<file path="config.mk">
export PLATFORM = asap7
export DESIGN_NAME = serial_adder_ctrl
export DESIGN_NICKNAME = d
export VERILOG_FILES = /design/src/rtl/serial_adder_ctrl_pkg.sv /design/src/rtl/serial_adder_ctrl_fa.sv /design/src/rtl/serial_adder_ctrl.sv
export SDC_FILE = /design/constraint.sdc
export NUM_CORES = 1
export LEC_CHECK = 0
export BUFFER_PORTS_ARGS = -buffer_cell BUFx2_ASAP7_75t_R
export CAP_MARGIN = 20
export CORE_ASPECT_RATIO = 1.4
export CORE_UTILIZATION = 45
export CORNER = TC
export CTS_CLUSTER_SIZE = 28
export DETAILED_ROUTE_END_ITERATION = 16
export GPL_TIMING_DRIVEN = 0
export PLACE_DENSITY_LB_ADDON = 0.05
export SKIP_LAST_GASP = 1
export SYNTH_ARGS = -nofsm -noshare
export SYNTH_HDL_FRONTEND = slang
export SYNTH_HIERARCHICAL = 1
export SYNTH_MINIMUM_KEEP_SIZE = 0
export SYNTH_SLANG_ARGS = --single-unit
</file>
<file path="constraint.sdc">
# times in ps, capacitances in fF
create_clock -name clk -period 270 [get_ports clk]
set_input_delay 54 -clock clk [delete_from_list [all_inputs] [get_ports clk]]
set_output_delay 54 -clock clk [all_outputs]
set_load 2 [all_outputs]
</file>
<file path="src/rtl/serial_adder_ctrl_pkg.sv">
// Shared types and helpers for the bit-serial adder sequencer.
package serial_adder_ctrl_pkg;

    // Sequencer states; encodings are fixed so that debug probes read the same everywhere.
    typedef enum logic [1:0] {
        S_IDLE = 2'd0,
        S_RUN  = 2'd1,
        S_DONE = 2'd2
    } state_t;

    // Legal operand widths for the sequencer.
    localparam int WIDTH_MIN = 2;
    localparam int WIDTH_MAX = 32;

    // Bit-counter width: enough to index every operand bit, never narrower than one bit.
    function automatic int cnt_width(input int w);
        return (w > 1) ? $clog2(w) : 1;
    endfunction

endpackage

</file>
<file path="src/rtl/serial_adder_ctrl_fa.sv">
// Gate-level one-bit full-adder cell shared by every bit position of the serial add.
module serial_adder_ctrl_fa (
    output logic sum,
    output logic cout,
    input  logic a,
    input  logic b,
    input  logic cin
);

    logic axb;

    assign axb  = a ^ b;
    assign sum  = axb ^ cin;
    assign cout = (a & b) | (axb & cin);

endmodule

</file>
<file path="src/rtl/serial_adder_ctrl.sv">
// Bit-serial WIDTH-bit adder sequencer: one full-adder cell, LSB first, registered carry.
// Handshake: start accepted in IDLE, busy in RUN/DONE, one-cycle done pulse with result.
module serial_adder_ctrl
    import serial_adder_ctrl_pkg::*;
#(
    parameter int WIDTH = 8
) (
    input  logic             clk,
    input  logic             rst_n,
    input  logic             start,
    input  logic [WIDTH-1:0] a,
    input  logic [WIDTH-1:0] b,
    input  logic             cin,
    output logic             busy,
    output logic             done,
    output logic [WIDTH-1:0] sum,
    output logic             cout
);

    localparam int CNT_W = cnt_width(WIDTH);
    localparam logic [CNT_W-1:0] CNT_LAST = CNT_W'(WIDTH - 1);

    state_t           state_reg;
    state_t           state_next;
    logic [CNT_W-1:0] cnt_reg;
    logic             carry_reg;
    logic [WIDTH-1:0] a_sh_reg;
    logic [WIDTH-1:0] b_sh_reg;
    logic [WIDTH-1:0] s_sh_reg;
    logic [WIDTH-1:0] sum_reg;
    logic             cout_reg;
    logic             cell_sum;
    logic             cell_cout;
    logic             last_bit;

    // The single adder cell sees the current LSBs and the running carry.
    serial_adder_ctrl_fa u_fa (
        .sum  (cell_sum),
        .cout (cell_cout),
        .a    (a_sh_reg[0]),
        .b    (b_sh_reg[0]),
        .cin  (carry_reg)
    );

    assign last_bit = (cnt_reg == CNT_LAST);

    // State register; reset abandons any operation in flight.
    always_ff @(posedge clk or negedge rst_n) begin
        if (!rst_n) begin
            state_reg <= S_IDLE;
        end else begin
            state_reg <= state_next;
        end
    end

    // Next-state decode; any unexpected encoding falls back to IDLE.
    always_comb begin
        state_next = S_IDLE;
        case (state_reg)
            S_IDLE:  state_next = start ? S_RUN : S_IDLE;
            S_RUN:   state_next = last_bit ? S_DONE : S_RUN;
            S_DONE:  state_next = S_IDLE;
            default: state_next = S_IDLE;
        endcase
    end

    // Operand/partial-sum shifting, carry and bit counter.
    always_ff @(posedge clk or negedge rst_n) begin
        if (!rst_n) begin
            cnt_reg   <= '0;
            carry_reg <= 1'b0;
            a_sh_reg  <= '0;
            b_sh_reg  <= '0;
            s_sh_reg  <= '0;
        end else begin
            case (state_reg)
                S_IDLE: begin
                    if (start) begin
                        a_sh_reg  <= a;
                        b_sh_reg  <= b;
                        s_sh_reg  <= '0;
                        carry_reg <= cin;
                        cnt_reg   <= '0;
                    end
                end
                S_RUN: begin
                    a_sh_reg  <= {1'b0, a_sh_reg[WIDTH-1:1]};
                    b_sh_reg  <= {1'b0, b_sh_reg[WIDTH-1:1]};
                    s_sh_reg  <= {cell_sum, s_sh_reg[WIDTH-1:1]};
                    carry_reg <= cell_cout;
                    cnt_reg   <= cnt_reg + 1'b1;
                end
                S_DONE: begin
                end
                default: begin
                    cnt_reg   <= '0;
                    carry_reg <= 1'b0;
                    a_sh_reg  <= '0;
                    b_sh_reg  <= '0;
                    s_sh_reg  <= '0;
                end
            endcase
        end
    end

    // Result registers load with the last bit so they are already valid while done is high,
    // and otherwise hold until the next completion.
    always_ff @(posedge clk or negedge rst_n) begin
        if (!rst_n) begin
            sum_reg  <= '0;
            cout_reg <= 1'b0;
        end else if (state_reg == S_RUN && last_bit) begin
            sum_reg  <= {cell_sum, s_sh_reg[WIDTH-1:1]};
            cout_reg <= cell_cout;
        end
    end

    // Handshake outputs decode straight from the state register.
    always_comb begin
        busy = (state_reg == S_RUN) || (state_reg == S_DONE);
        done = (state_reg == S_DONE);
    end

    assign sum  = sum_reg;
    assign cout = cout_reg;

endmodule
</file>
Word-level counts from Yosys, hierarchy flattened
Index checks and enable logic that the tools add are counted.

Register bits after elaboration: 39. Input port bits: 20. Output and inout port bits: 11.

Reductions and logical operators: 4. Bitwise gates (word level): 6. Mux-type cells: 13. Eq/ne operators: 4. $add $sub $neg: 1.

Operators by type and width (count): case mux 8 bit (3 select lines) (3); two-way mux 8 bit (3); case mux 3 bit (3 select lines) (1); case mux 2 bit (2 select lines) (1); adder 3 x 1 -> 3 bit, second input constant (1); equality test 3 bit, second input constant (1); two-way mux 3 bit (1); case mux 1 bit (3 select lines) (1); AND 1 bit (2); equality test 2 x 1 -> 1 bit, second input constant (1); equality test 2 bit, second input constant (1); zero test 2 bit (1); two-way mux 1 bit (2); two-way mux 2 bit (1); inequality test 2 bit, second input constant (1); AND reduction 2 bit (1); bitwise XOR 1 bit (2); logical AND 1 bit (1); logical OR 1 bit (1); inverter 1 bit (1); OR 1 bit (1).

Logic depth before layout (Yosys ltp)
Gate-level depths: netlist (run 1).

Word-level depth: 4. Mapped depth: 5.

Hierarchy
Netlist (run 1), hierarchy kept.

By module, submodules not included: serial_adder_ctrl (times used 1, area an instance 27.206 sq um, cells each 173); serial_adder_ctrl_fa (times used 1, area an instance 0.350 sq um, cells each 3).

Worst setup path after synthesis (run 1)
OpenSTA, ideal clock, no wires.

Path kind: flip-flop to output port. Start: register state_reg[1]. End: output port busy. Slack: 45.8 ps. Cell stages (with the launch flop): 4. Buffers on the path: 1. Arrival: 170.2 ps. Cells stage by stage: DFFASRHQNx1 BUFx2 AND2x2 OR2x2.

Word-level cells in the longest chain between the ends: 2. Elaborated cells on any way between the ends: 3. Classes of those cells: 2 x eq/ne; 1 x reduce/logical.

RTL lines: start, declared (line serial_adder_ctrl.sv:23) `state_t state_reg;`; start signal, assigned (line serial_adder_ctrl.sv:52) `state_reg <= state_next;`; equality test 2 x 1 -> 1 bit / equality test 2 bit (equally long branches) (line serial_adder_ctrl.sv:120) `busy = (state_reg == S_RUN) || (state_reg == S_DONE);`; logical OR 1 bit (*) (line serial_adder_ctrl.sv:120); end, declared (line serial_adder_ctrl.sv:14) `output logic busy,`.

Mark *: on every way between the ends. The rest lies on a longest branch, timed or not.

Worst setup path in the final report (run 1)
Start: register state_reg[0]. End: output port busy.

Same word-level chain as after synthesis.

==> run summary, run 1 <==
final worst slack = -4.90 ps
row count = 33
Crit Path Class = flip-flop to output port
FMAX = 3640 MHz
worst slew pin tran = 171 ps
dominant cells by area after synthesis = DFFASRHQNx1 (52%), AO32x1 (6.8%), INVx1 (4.3%)
RR Startpoint = state_reg[0]$_DFF_PN0_
Max VDD drop = 0.00389 V
worst clock skew = 4.75 ps
Hold Crit Class = primary input to flip-flop
CP max FO = 2
Final Util = 0.603
Tot Pwr = 818 uW
status = complete, but fails checks
top-count cell post-synth = DFFASRHQNx1
synthesized area = 27.6 sq um
aggregate global routing overflow = 0
Leak = 0.0215 uW
gr usage total = 0.0737
synthesis warning total = 33
drt pass-1 iters = 2
CTS tree = built
via count = 2,012
register area share after synthesis = 0.523
Routed Antenna Nets = 0
vias in the first global route = 1,955
failing checks = setup timing
Power Density = 23,300 mW/mm^2
critical path arrival = 221 ps
Final Hold Fails = 0
Reg-to-Reg End = cnt_reg[2]$_DFFE_PN0P_
final instance area = 35.1 sq um
GP Congestion = 0.515
worst endpoint required time = 216 ps
initial DRC count = 42
Yosys reg bits = 38
Total Wirelength = 547 um
Port Buffer Count = 30
Post-DP Area = 33.3 sq um
dpl hpwl = 378 um
WL/cell = 1.68 um
worst hold slack = 25.0 ps
pre-CTS setup slack = 12.2 ps
first-pass GRT wire length = 903 um
final setup violation count = 1
reg2reg setup slack = 10 ps
cts hold-fix bufs = 0
library cells used by synthesis = 29
max-cap viol count = 0
hold path endpoint = a_sh_reg[7]$_DFFE_PN0P_
Max Slew Vio Count = 0
Cells after Synth = 176
Vias/cell = 6.17
Layout area overhead = 27.4%
nature of the critical path endpoint = output port
R2R cell count = 7
Nets = 280
DIE WIDTH = 8.61 um
filler cell count = 337
worst hold path cell count = 2
Async SR Flop Fraction = 1.00
Slew headroom = 0.466
Die ar. = 97.0 sq um
Ports = 31
htree depth = 2
CTS Root Cell = BUFx2
syn_area_per_cell = 0.157 sq um
Core Box Area = 58.2 sq um
Synth top cells by count = DFFASRHQNx1 (38), INVx1 (27), AO32x1 (16), AND4x1 (9), NAND2x1 (9)
post-synth top area cell = DFFASRHQNx1
Sink Count = 38
RSZ-0062 raised after global routing = yes
Num CTS Buffers = 5
startpoint class of the critical path = flip-flop
Synth Flop Type = DFFASRHQNx1
clock transition at the registers of the reported paths = 35 ps
DRC Markers = 0
Clk Latency, worst-skew pair = 53 ps
Worst Hold Launch = a[7]
largest net degree at the start of global routing = 39
Final period util = 1.02
initial core utilization = 0.473
Final Critical Period = 275 ps
clock tree buffer depth = 2
share of layout cells above drive strength 1 = 0.319
DIE HEIGHT = 11.3 um
share of the synthesized area in the top cell type = 0.523
antenna diode instance count = 0
-- logic make-up (layout without fill, tap and decap cells) --
group                    after synthesis  in the layout  synth area share
AND/OR/NAND/NOR                       44             44             0.150
other                                  1             38           0.00159
adder cells (fa/ha/maj)                1              1           0.00741
buffers and inverters                 42             89            0.0910
flip-flops                            38             38             0.523
AO/OA/AOI/OAI                         50             50             0.227
-- critical path: stages, from the launching register on --
cell and delay [ps]:
DFFASRHQNx1 72, BUFx3 28, INVx4 8, AND2x4 19
OR2x2 22, BUFx3 19
-- final cells by class --
class	count	area (sq um)	area share
tie	38	1.66	0.0473
timing repair buffer	39	2.99	0.0851
tap	66	1.92	0.0548
inverter	31	1.47	0.0419
sequential	38	14.4	0.410
multi-input combinational	95	10.7	0.305
clock buffer	8	0.816	0.0233
buffer	11	1.12	0.0320
-- where the power goes --
part | internal [uW] | total [uW] | switching, uW
combinational | 193 | 392 | 199
clock | 50.2 | 104 | 53.8
sequential | 262 | 323 | 60.5
total | 505 | 818 | 313
-- timing repair --
| action | CTS | global route |
|---|---|---|
| endpoints found under the setup margin | 2 | 1 |
| setup buffers | 7 | 2 |
| resized for setup | 5 | 2 |
| cloned | 0 | 0 |
| pin swaps | 1 | 0 |
-- stage by stage --
stage                     std cells  TNS, ps
final                           326    -4.90
after floorplan                 213        0
after global placement          309        0
after global routing            326    -12.4
after CTS                       324    -5.37
after detailed placement        309        0
-- layout by cell type (no fill, tap or decap), drive strengths merged --
cell       Yosys  layout
AO32          16      16
AO21           9       9
NAND2         10      10
NOR2           6       6
NOR3           1       1
OAI22          6       6
INV           31      31
AO22           4       4
FA             1       1
DFFASRHQN     38      38
BUF           11      58
AND3           7       7
AO31           2       2
TIEHI          1      38
OA31           2       2
AND2           4       4
OR2            6       6
AND4           9       9
OR5            1       1
OA211          3       3
OA21           1       1
AOI21          7       7
-- layer usage --
metal | global-route usage | wire, um
M7 | 0 | 0
M4 | 0.0221 | 38
M5 | 0.0265 | 24
M3 | 0.170 | 303
M6 | 0 | 0
M2 | 0.139 | 181
-- worst max-delay path by stage --
stage,end,from,cells past startpoint
floorplan,busy,state_reg[1]$_DFF_PN0_,3
global placement,busy,state_reg[1]$_DFF_PN0_,4
detailed placement,busy,state_reg[1]$_DFF_PN0_,4
CTS,busy,state_reg[0]$_DFF_PN0_,5
global route,busy,state_reg[0]$_DFF_PN0_,5
finish,busy,state_reg[0]$_DFF_PN0_,5
Note: power is estimated with default switching activity, not from simulation.
==> run 2, diff against run 1 <==
--- a/config.mk
+++ b/config.mk
@@ -8,7 +8,7 @@
 export BUFFER_PORTS_ARGS = -buffer_cell BUFx2_ASAP7_75t_R
 export CAP_MARGIN = 20
 export CORE_ASPECT_RATIO = 1.4
-export CORE_UTILIZATION = 45
+export CORE_UTILIZATION = 51
 export CORNER = TC
 export CTS_CLUSTER_SIZE = 28
 export DETAILED_ROUTE_END_ITERATION = 16
==> constraint.sdc (replaced) <==
# times in ps, capacitances in fF
create_clock -name clk -period 245 [get_ports clk]
set_input_delay 49 -clock clk [delete_from_list [all_inputs] [get_ports clk]]
set_output_delay 49 -clock clk [all_outputs]
set_load 2 [all_outputs]
==> run 2 against run 1 <==
- the run still ends with setup timing unresolved
- die area decreased by 9.4%
- wire length decreased by 9.9%
- largest cell class unchanged
- combinational power increased by 12%
- hold slack got worse by 3.7 ps
- total power increased by 12%
- clock power increased by 14%
- global-route usage increased by 0.13 points
- register-to-register slack got worse by 25 ps
- setup slack got worse by 24 ps
- sequential share of layout area decreased by 0.47 points
- critical endpoint unchanged
==> run summary, run 2 (synthesized netlist as in run 1, its figures left out) <==
status = complete, but fails checks (unchanged)
failing checks = setup timing (unchanged)
aggregate global routing overflow = 0 (unchanged)
vias in the first global route = 1,904 (was 1,955)
Sw Pwr = 342 uW (was 313 uW)
clock tree buffer depth = 2 (unchanged)
setup TNS = -146 ps (was -4.90 ps)
Crit path largest cell delay = 75 ps (was 72 ps)
worst endpoint required time = 196 ps (was 216 ps)
Power Density = 25,700 mW/mm^2 (was 23,300 mW/mm^2)
CP delay by family, top = flip-flops (unchanged)
worst slew pin tran = 162 ps (was 171 ps)
M4 wire len = 42 um (was 38 um)
final setup violation count = 11 (was 1)
nature of the critical path endpoint = output port (unchanged)
Routed Antenna Nets = 0 (unchanged)
worst clock skew = 5.28 ps (was 4.75 ps)
Port Buffer Count = 30 (unchanged)
largest net degree at the start of global routing = 39 (unchanged)
Post-DP Area = 33.2 sq um (was 33.3 sq um)
RSZ-0062 raised after global routing = yes (unchanged)
clock share of power = 0.130 (was 0.127)
Core Box Area = 51.5 sq um (was 58.2 sq um)
wire length on M3 = 270 um (was 303 um)
slowest stage cell, crit path = DFFASRHQNx1 (unchanged)
CTS tree = built (unchanged)
Layout Cells excl Fill = 325 (was 326)
Max VDD drop = 0.00543 V (was 0.00389 V)
M3 usage = 0.166 (was 0.170)
critical path's most frequent cell = BUFx3 (unchanged)
Top Usage Layer GRT = M3 (unchanged)
routed length on M2 = 169 um (was 181 um)
max-cap viol count = 0 (unchanged)
Crit Path Class = flip-flop to output port (unchanged)
clock transition at the registers of the reported paths = 35 ps (about the same)
grt M4 use = 0.0294 (was 0.0221)
final instance area = 35.5 sq um (was 35.1 sq um)
htree depth = 2 (unchanged)
DRC Markers = 0 (unchanged)
gr usage total = 0.0750 (was 0.0737)
DIE HEIGHT = 10.7 um (was 11.3 um)
antenna diode instance count = 0 (unchanged)
CP max FO = 3 (was 2)
Clk Latency, worst-skew pair = 53 ps (about the same)
Final period util = 1.12
share of layout cells above drive strength 1 = 0.335 (was 0.319)
Num CTS Buffers = 5 (unchanged)
CTS Root Cell = BUFx2 (unchanged)
Final Hold Fails = 0 (unchanged)
Total Wirelength = 493 um (was 547 um)
Hold Crit Class = primary input to asynchronous set/reset pin (was primary input to flip-flop)
initial core utilization = 0.535 (was 0.473)
Cells after DPL = 305 (was 309)
DIE WIDTH = 8.21 um (was 8.61 um)
Ports = 31 (unchanged)
Nets = 283 (was 280)
row count = 31 (was 33)
drt pass-1 iters = 3 (was 2)
Layout area overhead = 28.9% (was 27.4%)
M2 GRT Util = 0.148 (was 0.139)
Tot Pwr = 914 uW (was 818 uW)
FMAX = 3650 MHz
WL/cell = 1.52 um (was 1.68 um)
Vias/cell = 5.93 (was 6.17)
Final Critical Period = 274 ps
Max Slew Vio Count = 0 (unchanged)
internal power = 573 uW (was 505 uW)
final worst slack = -29.2 ps (was -4.90 ps)
switching power share of the total = 0.374 (was 0.383)
Die ar. = 87.8 sq um (was 97.0 sq um)
Leak = 0.0225 uW (was 0.0215 uW)
startpoint class of the critical path = flip-flop (unchanged)
first-pass GRT wire length = 836 um (was 903 um)
crit-path cells = BUFx3 -> INVx4 -> AND2x4 -> OR2x2 -> BUFx3 (unchanged)
Crit path buffers/inverters = 3 (unchanged)
critical path arrival = 225 ps (was 221 ps)
via count = 1,928 (was 2,012)
Slew headroom = 0.495 (was 0.466)
Sink Count = 38 (unchanged)
Seq pwr share = 0.389 (was 0.394)
initial DRC count = 23 (was 42)
commonest non-fill, non-tap cells in the layout = DFFASRHQNx1 (38), TIEHIx1 (38), BUFx2 (37) (was BUFx2 (40), DFFASRHQNx1 (38), TIEHIx1 (38))
GP Congestion = 0.497 (was 0.515)
Comb power frac = 0.481 (was 0.479)
dpl hpwl = 351 um (was 378 um)
-- run 2: cell types whose count changed in the layout (fill, tap and decap cells not counted), sizes merged --
| cell | previous run | this run |
|---|---|---|
| BUF | 58 | 61 |
-- run 2: power groups by stage --
stage	clock, uW	sequential (uW)	combinational [uW]
after floorplan	0	358	319
final	119	356	440
after global routing	125	361	462
after CTS	120	356	426
after global placement	0	367	380
after detailed placement	0	368	384
-- run 2: final timing paths --
check	start	endpoint	cells past startpoint	slack (ps)
min in group clk	a[7]	a_sh_reg[7]$_DFFE_PN0P_	2	21
max in group asynchronous	rst_n	b_sh_reg[0]$_DFFE_PN0P_	1	190
hold / removal	rst_n	a_sh_reg[3]$_DFFE_PN0P_	1	21
hold reg to reg	sum[4]$_DFFE_PN0P_	sum[4]$_DFFE_PN0P_	1	56
setup reg to reg	state_reg[0]$_DFF_PN0_	sum[3]$_DFFE_PN0P_	6	-15
setup / recovery	state_reg[0]$_DFF_PN0_	busy	5	-29
-- run 2: per-stage QoR --
| stage | utilization | hold WS (ps) | setup WS (ps) |
|---|---|---|---|
| 3_3_place_gp | 0.644 | 57.2 | -6.96 |
| 6_report | 0.689 | 21.3 | -29.2 |
| 2_1_floorplan | - | 27.8 | 25.8 |
| 5_1_grt | 0.689 | 17.8 | -35.2 |
| 4_1_cts | 0.679 | 21.3 | -27.3 |
| 3_5_place_dp | 0.644 | 57.5 | -6.69 |
-- run 2: final cells by class --
type / count / area [sq um]
multi-input combinational: 95 / 10.8
timing repair buffer: 42 / 3.38
sequential: 38 / 14.4
tie: 38 / 1.66
fill: 283 / 16.0
clock buffer: 8 / 0.889
inverter: 31 / 1.49
buffer: 11 / 1.11
tap: 62 / 1.81
-- run 2: per-layer routing --
metal,up-vias,part of all wire
M1,744,-
M2,1064,0.34
M3,102,0.55
M4,18,0.085
M5,0,0.022
M6,0,0
M7,-,0
-- run 2: timing repair --
item,4_1_cts,5_1_grt
setup buffers,9,3
resized for setup,6,8
gates cloned,0,1
setup endpoints to repair,2,20
hold buffers,0,0
pin swaps,1,1
-- run 2: worst register-to-register path, delay by kind of cell, from the launching register on --
| family | cells | stage delay (ps) |
|---|---|---|
| and+or+nand+nor | 1 | 53 |
| DFF | 1 | 77 |
| AOI/OAI and AO/OA | 1 | 14 |
| buffers and inverters | 4 | 98 |
==> run 3, diff against run 2 <==
--- a/config.mk
+++ b/config.mk
@@ -17,6 +17,4 @@
 export SKIP_LAST_GASP = 1
 export SYNTH_ARGS = -nofsm -noshare
 export SYNTH_HDL_FRONTEND = slang
-export SYNTH_HIERARCHICAL = 1
-export SYNTH_MINIMUM_KEEP_SIZE = 0
 export SYNTH_SLANG_ARGS = --single-unit
==> run 3 against run 2 <==
- the flow still finishes with violations (setup timing)
- via count shrank 1.2%
- total power shrank 2.2%
- setup slack gained 1.9 ps
- non-clock buffer count shrank 6
- utilization shrank 1.5 points
- flip-flop and latch count is the same
- largest cell class unchanged
==> run summary, run 3 <==
Num CTS Buffers = 5 (unchanged)
Hold Crit Class = primary input to asynchronous set/reset pin (unchanged)
htree depth = 2 (unchanged)
post-synth top area cell = DFFASRHQNx1 (unchanged)
commonest non-fill, non-tap cells in the layout = DFFASRHQNx1 (38), TIEHIx1 (38), BUFx2 (37) (unchanged)
DRC Markers = 0 (unchanged)
CTS Root Cell = BUFx2 (unchanged)
initial DRC count = 33 (was 23)
final setup violation count = 2 (was 11)
Total Wirelength = 491 um (was 493 um)
Final Util = 0.675 (was 0.689)
Die ar. = 88.0 sq um (was 87.8 sq um)
Cells after Synth = 173 (was 176)
Crit Path Class = flip-flop to output port (unchanged)
Vias/cell = 6.03 (was 5.93)
nature of the critical path endpoint = output port (unchanged)
dpl hpwl = 349 um (was 351 um)
startpoint class of the critical path = flip-flop (unchanged)
Max VDD drop = 0.00568 V (was 0.00543 V)
worst endpoint required time = 196 ps (about the same)
first-pass GRT wire length = 824 um (was 836 um)
status = complete, but fails checks (unchanged)
FMAX = 3670 MHz (was 3650 MHz)
Routed Antenna Nets = 0 (unchanged)
synthesized area = 27.6 sq um (about the same)
gr usage total = 0.0740 (was 0.0750)
Cells after DPL = 302 (was 305)
DIE WIDTH = 8.22 um (was 8.21 um)
register area share after synthesis = 0.522 (was 0.523)
Port Buffer Count = 30 (unchanged)
Async SR Flop Fraction = 1.00 (unchanged)
worst hold slack = 19.2 ps (was 21.3 ps)
top-count cell post-synth = DFFASRHQNx1 (unchanged)
Ports = 31 (unchanged)
Layout area overhead = 25.9% (was 28.9%)
Synth Flop Type = DFFASRHQNx1 (unchanged)
initial core utilization = 0.536 (was 0.535)
DIE HEIGHT = 10.7 um (about the same)
antenna diode instance count = 0 (unchanged)
largest net degree at the start of global routing = 39 (unchanged)
clock transition at the registers of the reported paths = 36 ps (was 35 ps)
GP Congestion = 0.493 (was 0.497)
drt pass-1 iters = 2 (was 3)
failing checks = setup timing (unchanged)
Clk Latency, worst-skew pair = 54 ps (was 53 ps)
library cells used by synthesis = 27 (was 29)
share of the synthesized area in the top cell type = 0.522 (was 0.523)
Final Critical Period = 272 ps (was 274 ps)
Final Hold Fails = 0 (unchanged)
Layout Cells excl Fill = 316 (was 325)
Yosys reg bits = 38 (unchanged)
RR Startpoint = state_reg[0]$_DFF_PN0_ (unchanged)
aggregate global routing overflow = 0 (unchanged)
cts hold-fix bufs = 0 (unchanged)
RSZ-0062 raised after global routing = yes (unchanged)
synthesis warning total = 1 (was 33)
CP max FO = 4 (was 3)
filler cell count = 285 (was 283)
worst slew pin tran = 166 ps (was 162 ps)
Power Density = 25,700 mW/mm^2 (about the same)
dominant cells by area after synthesis = DFFASRHQNx1 (52%), AO32x1 (6.3%), INVx1 (4.1%) (was DFFASRHQNx1 (52%), AO32x1 (6.8%), INVx1 (4.3%))
Max Slew Vio Count = 0 (unchanged)
pre-CTS setup slack = -2.20 ps (was -6.69 ps)
share of layout cells above drive strength 1 = 0.311 (was 0.335)
Core Box Area = 51.5 sq um (unchanged)
Leak = 0.0212 uW (was 0.0225 uW)
worst clock skew = 5.22 ps (was 5.28 ps)
Nets = 274 (was 283)
vias in the first global route = 1,854 (was 1,904)
via count = 1,904 (was 1,928)
syn_area_per_cell = 0.160 sq um (was 0.157 sq um)
critical path arrival = 223 ps (was 225 ps)
Final period util = 1.11 (was 1.12)
crit path from = state_reg[0]$_DFF_PN0_ (unchanged)
CTS tree = built (unchanged)
max-cap viol count = 0 (unchanged)
Sink Count = 38 (unchanged)
reg2reg setup slack = 19 ps (was -15 ps)
final worst slack = -27.4 ps (was -29.2 ps)
WL/cell = 1.55 um (was 1.52 um)
Synth top cells by count = DFFASRHQNx1 (38), INVx1 (26), AO32x1 (15), AND4x1 (9), AOI21x1 (9) (was DFFASRHQNx1 (38), INVx1 (27), AO32x1 (16), AND4x1 (9), NAND2x1 (9))
Slew headroom = 0.482 (was 0.495)
clock tree buffer depth = 2 (unchanged)
row count = 31 (unchanged)
## run 3: cell count changes after synthesis, moves of 2 or more
cell	before	now
NAND2x1	9	7
AOI21x1	7	9
BUFx2	6	4
INVx3	3	0
NAND2x2	1	3
INVx2	1	3
AO21x2	2	0
## run 3: where the power goes
group	internal, uW	total (uW)	switching [uW]
Sequential	293	366	72.4
Combinational	202	411	210
Clock	56.5	117	61.0
## run 3: cells by family (layout without fill, tap and decap cells)
group                    Yosys count  in the layout  share of synthesized area
other                              1             38                    0.00158
buffers and inverters             40             84                     0.0877
flip-flops                        38             38                      0.522
AO/OA/AOI/OAI                     50             50                      0.230
AND/OR/NAND/NOR                   43             43                      0.151
adder cells (fa/ha/maj)            1              1                    0.00740
## run 3: path summary, 6_finish.rpt
check	endpoint	cells past startpoint
min in group clk	a_sh_reg[7]$_DFFE_PN0P_	2
max reg2reg	cnt_reg[2]$_DFFE_PN0P_	5
min reg2reg	sum[5]$_DFFE_PN0P_	1
max in group asynchronous	b_sh_reg[3]$_DFFE_PN0P_	1
min	sum[4]$_DFFE_PN0P_	1
max	busy	4
## run 3: stage by stage
stage                     total power, uW  setup TNS [ps]  cell area (sq um)
after floorplan                       685               0               29.2
after global routing                  928           -62.3               34.8
after global placement                759           -2.02               33.2
final                                 895           -48.3               34.8
after CTS                             905           -40.3               34.8
after detailed placement              764           -2.20               33.2
## run 3: area by class of cell
type	instances	area (sq um)	share of cell area
flip-flops and latches	38	14.4	0.414
multi-input cells	94	10.8	0.312
repair buffers	37	2.89	0.0831
well taps	62	1.81	0.0520
tie cells	38	1.66	0.0478
inverters	29	1.31	0.0378
plain buffers	10	0.991	0.0285
clock buffers	7	0.773	0.0222
clock inverters	1	0.0729	0.00210
## run 3: timing repair
action / in CTS / in global routing
setup endpoints to repair: 2 / 2
setup buffers: 6 / 1
gates resized for setup: 7 / 0
pin swaps: 1 / 1
## run 3: layer usage
layer  GRT usage  up-vias  routed length, um
M1             -      724                  -
M2         0.139     1070                164
M3         0.169       91                266
M4        0.0280       19                 41
M5        0.0238        0                 19
M6             0        0                  0
M7             0        -                  0
## run 3: worst max-delay path: stages (launching register included)
cell and delay (ps):
DFFASRHQNx1 83, BUFx6f 28, AND2x4 19, OR2x2 21, BUFx3 19
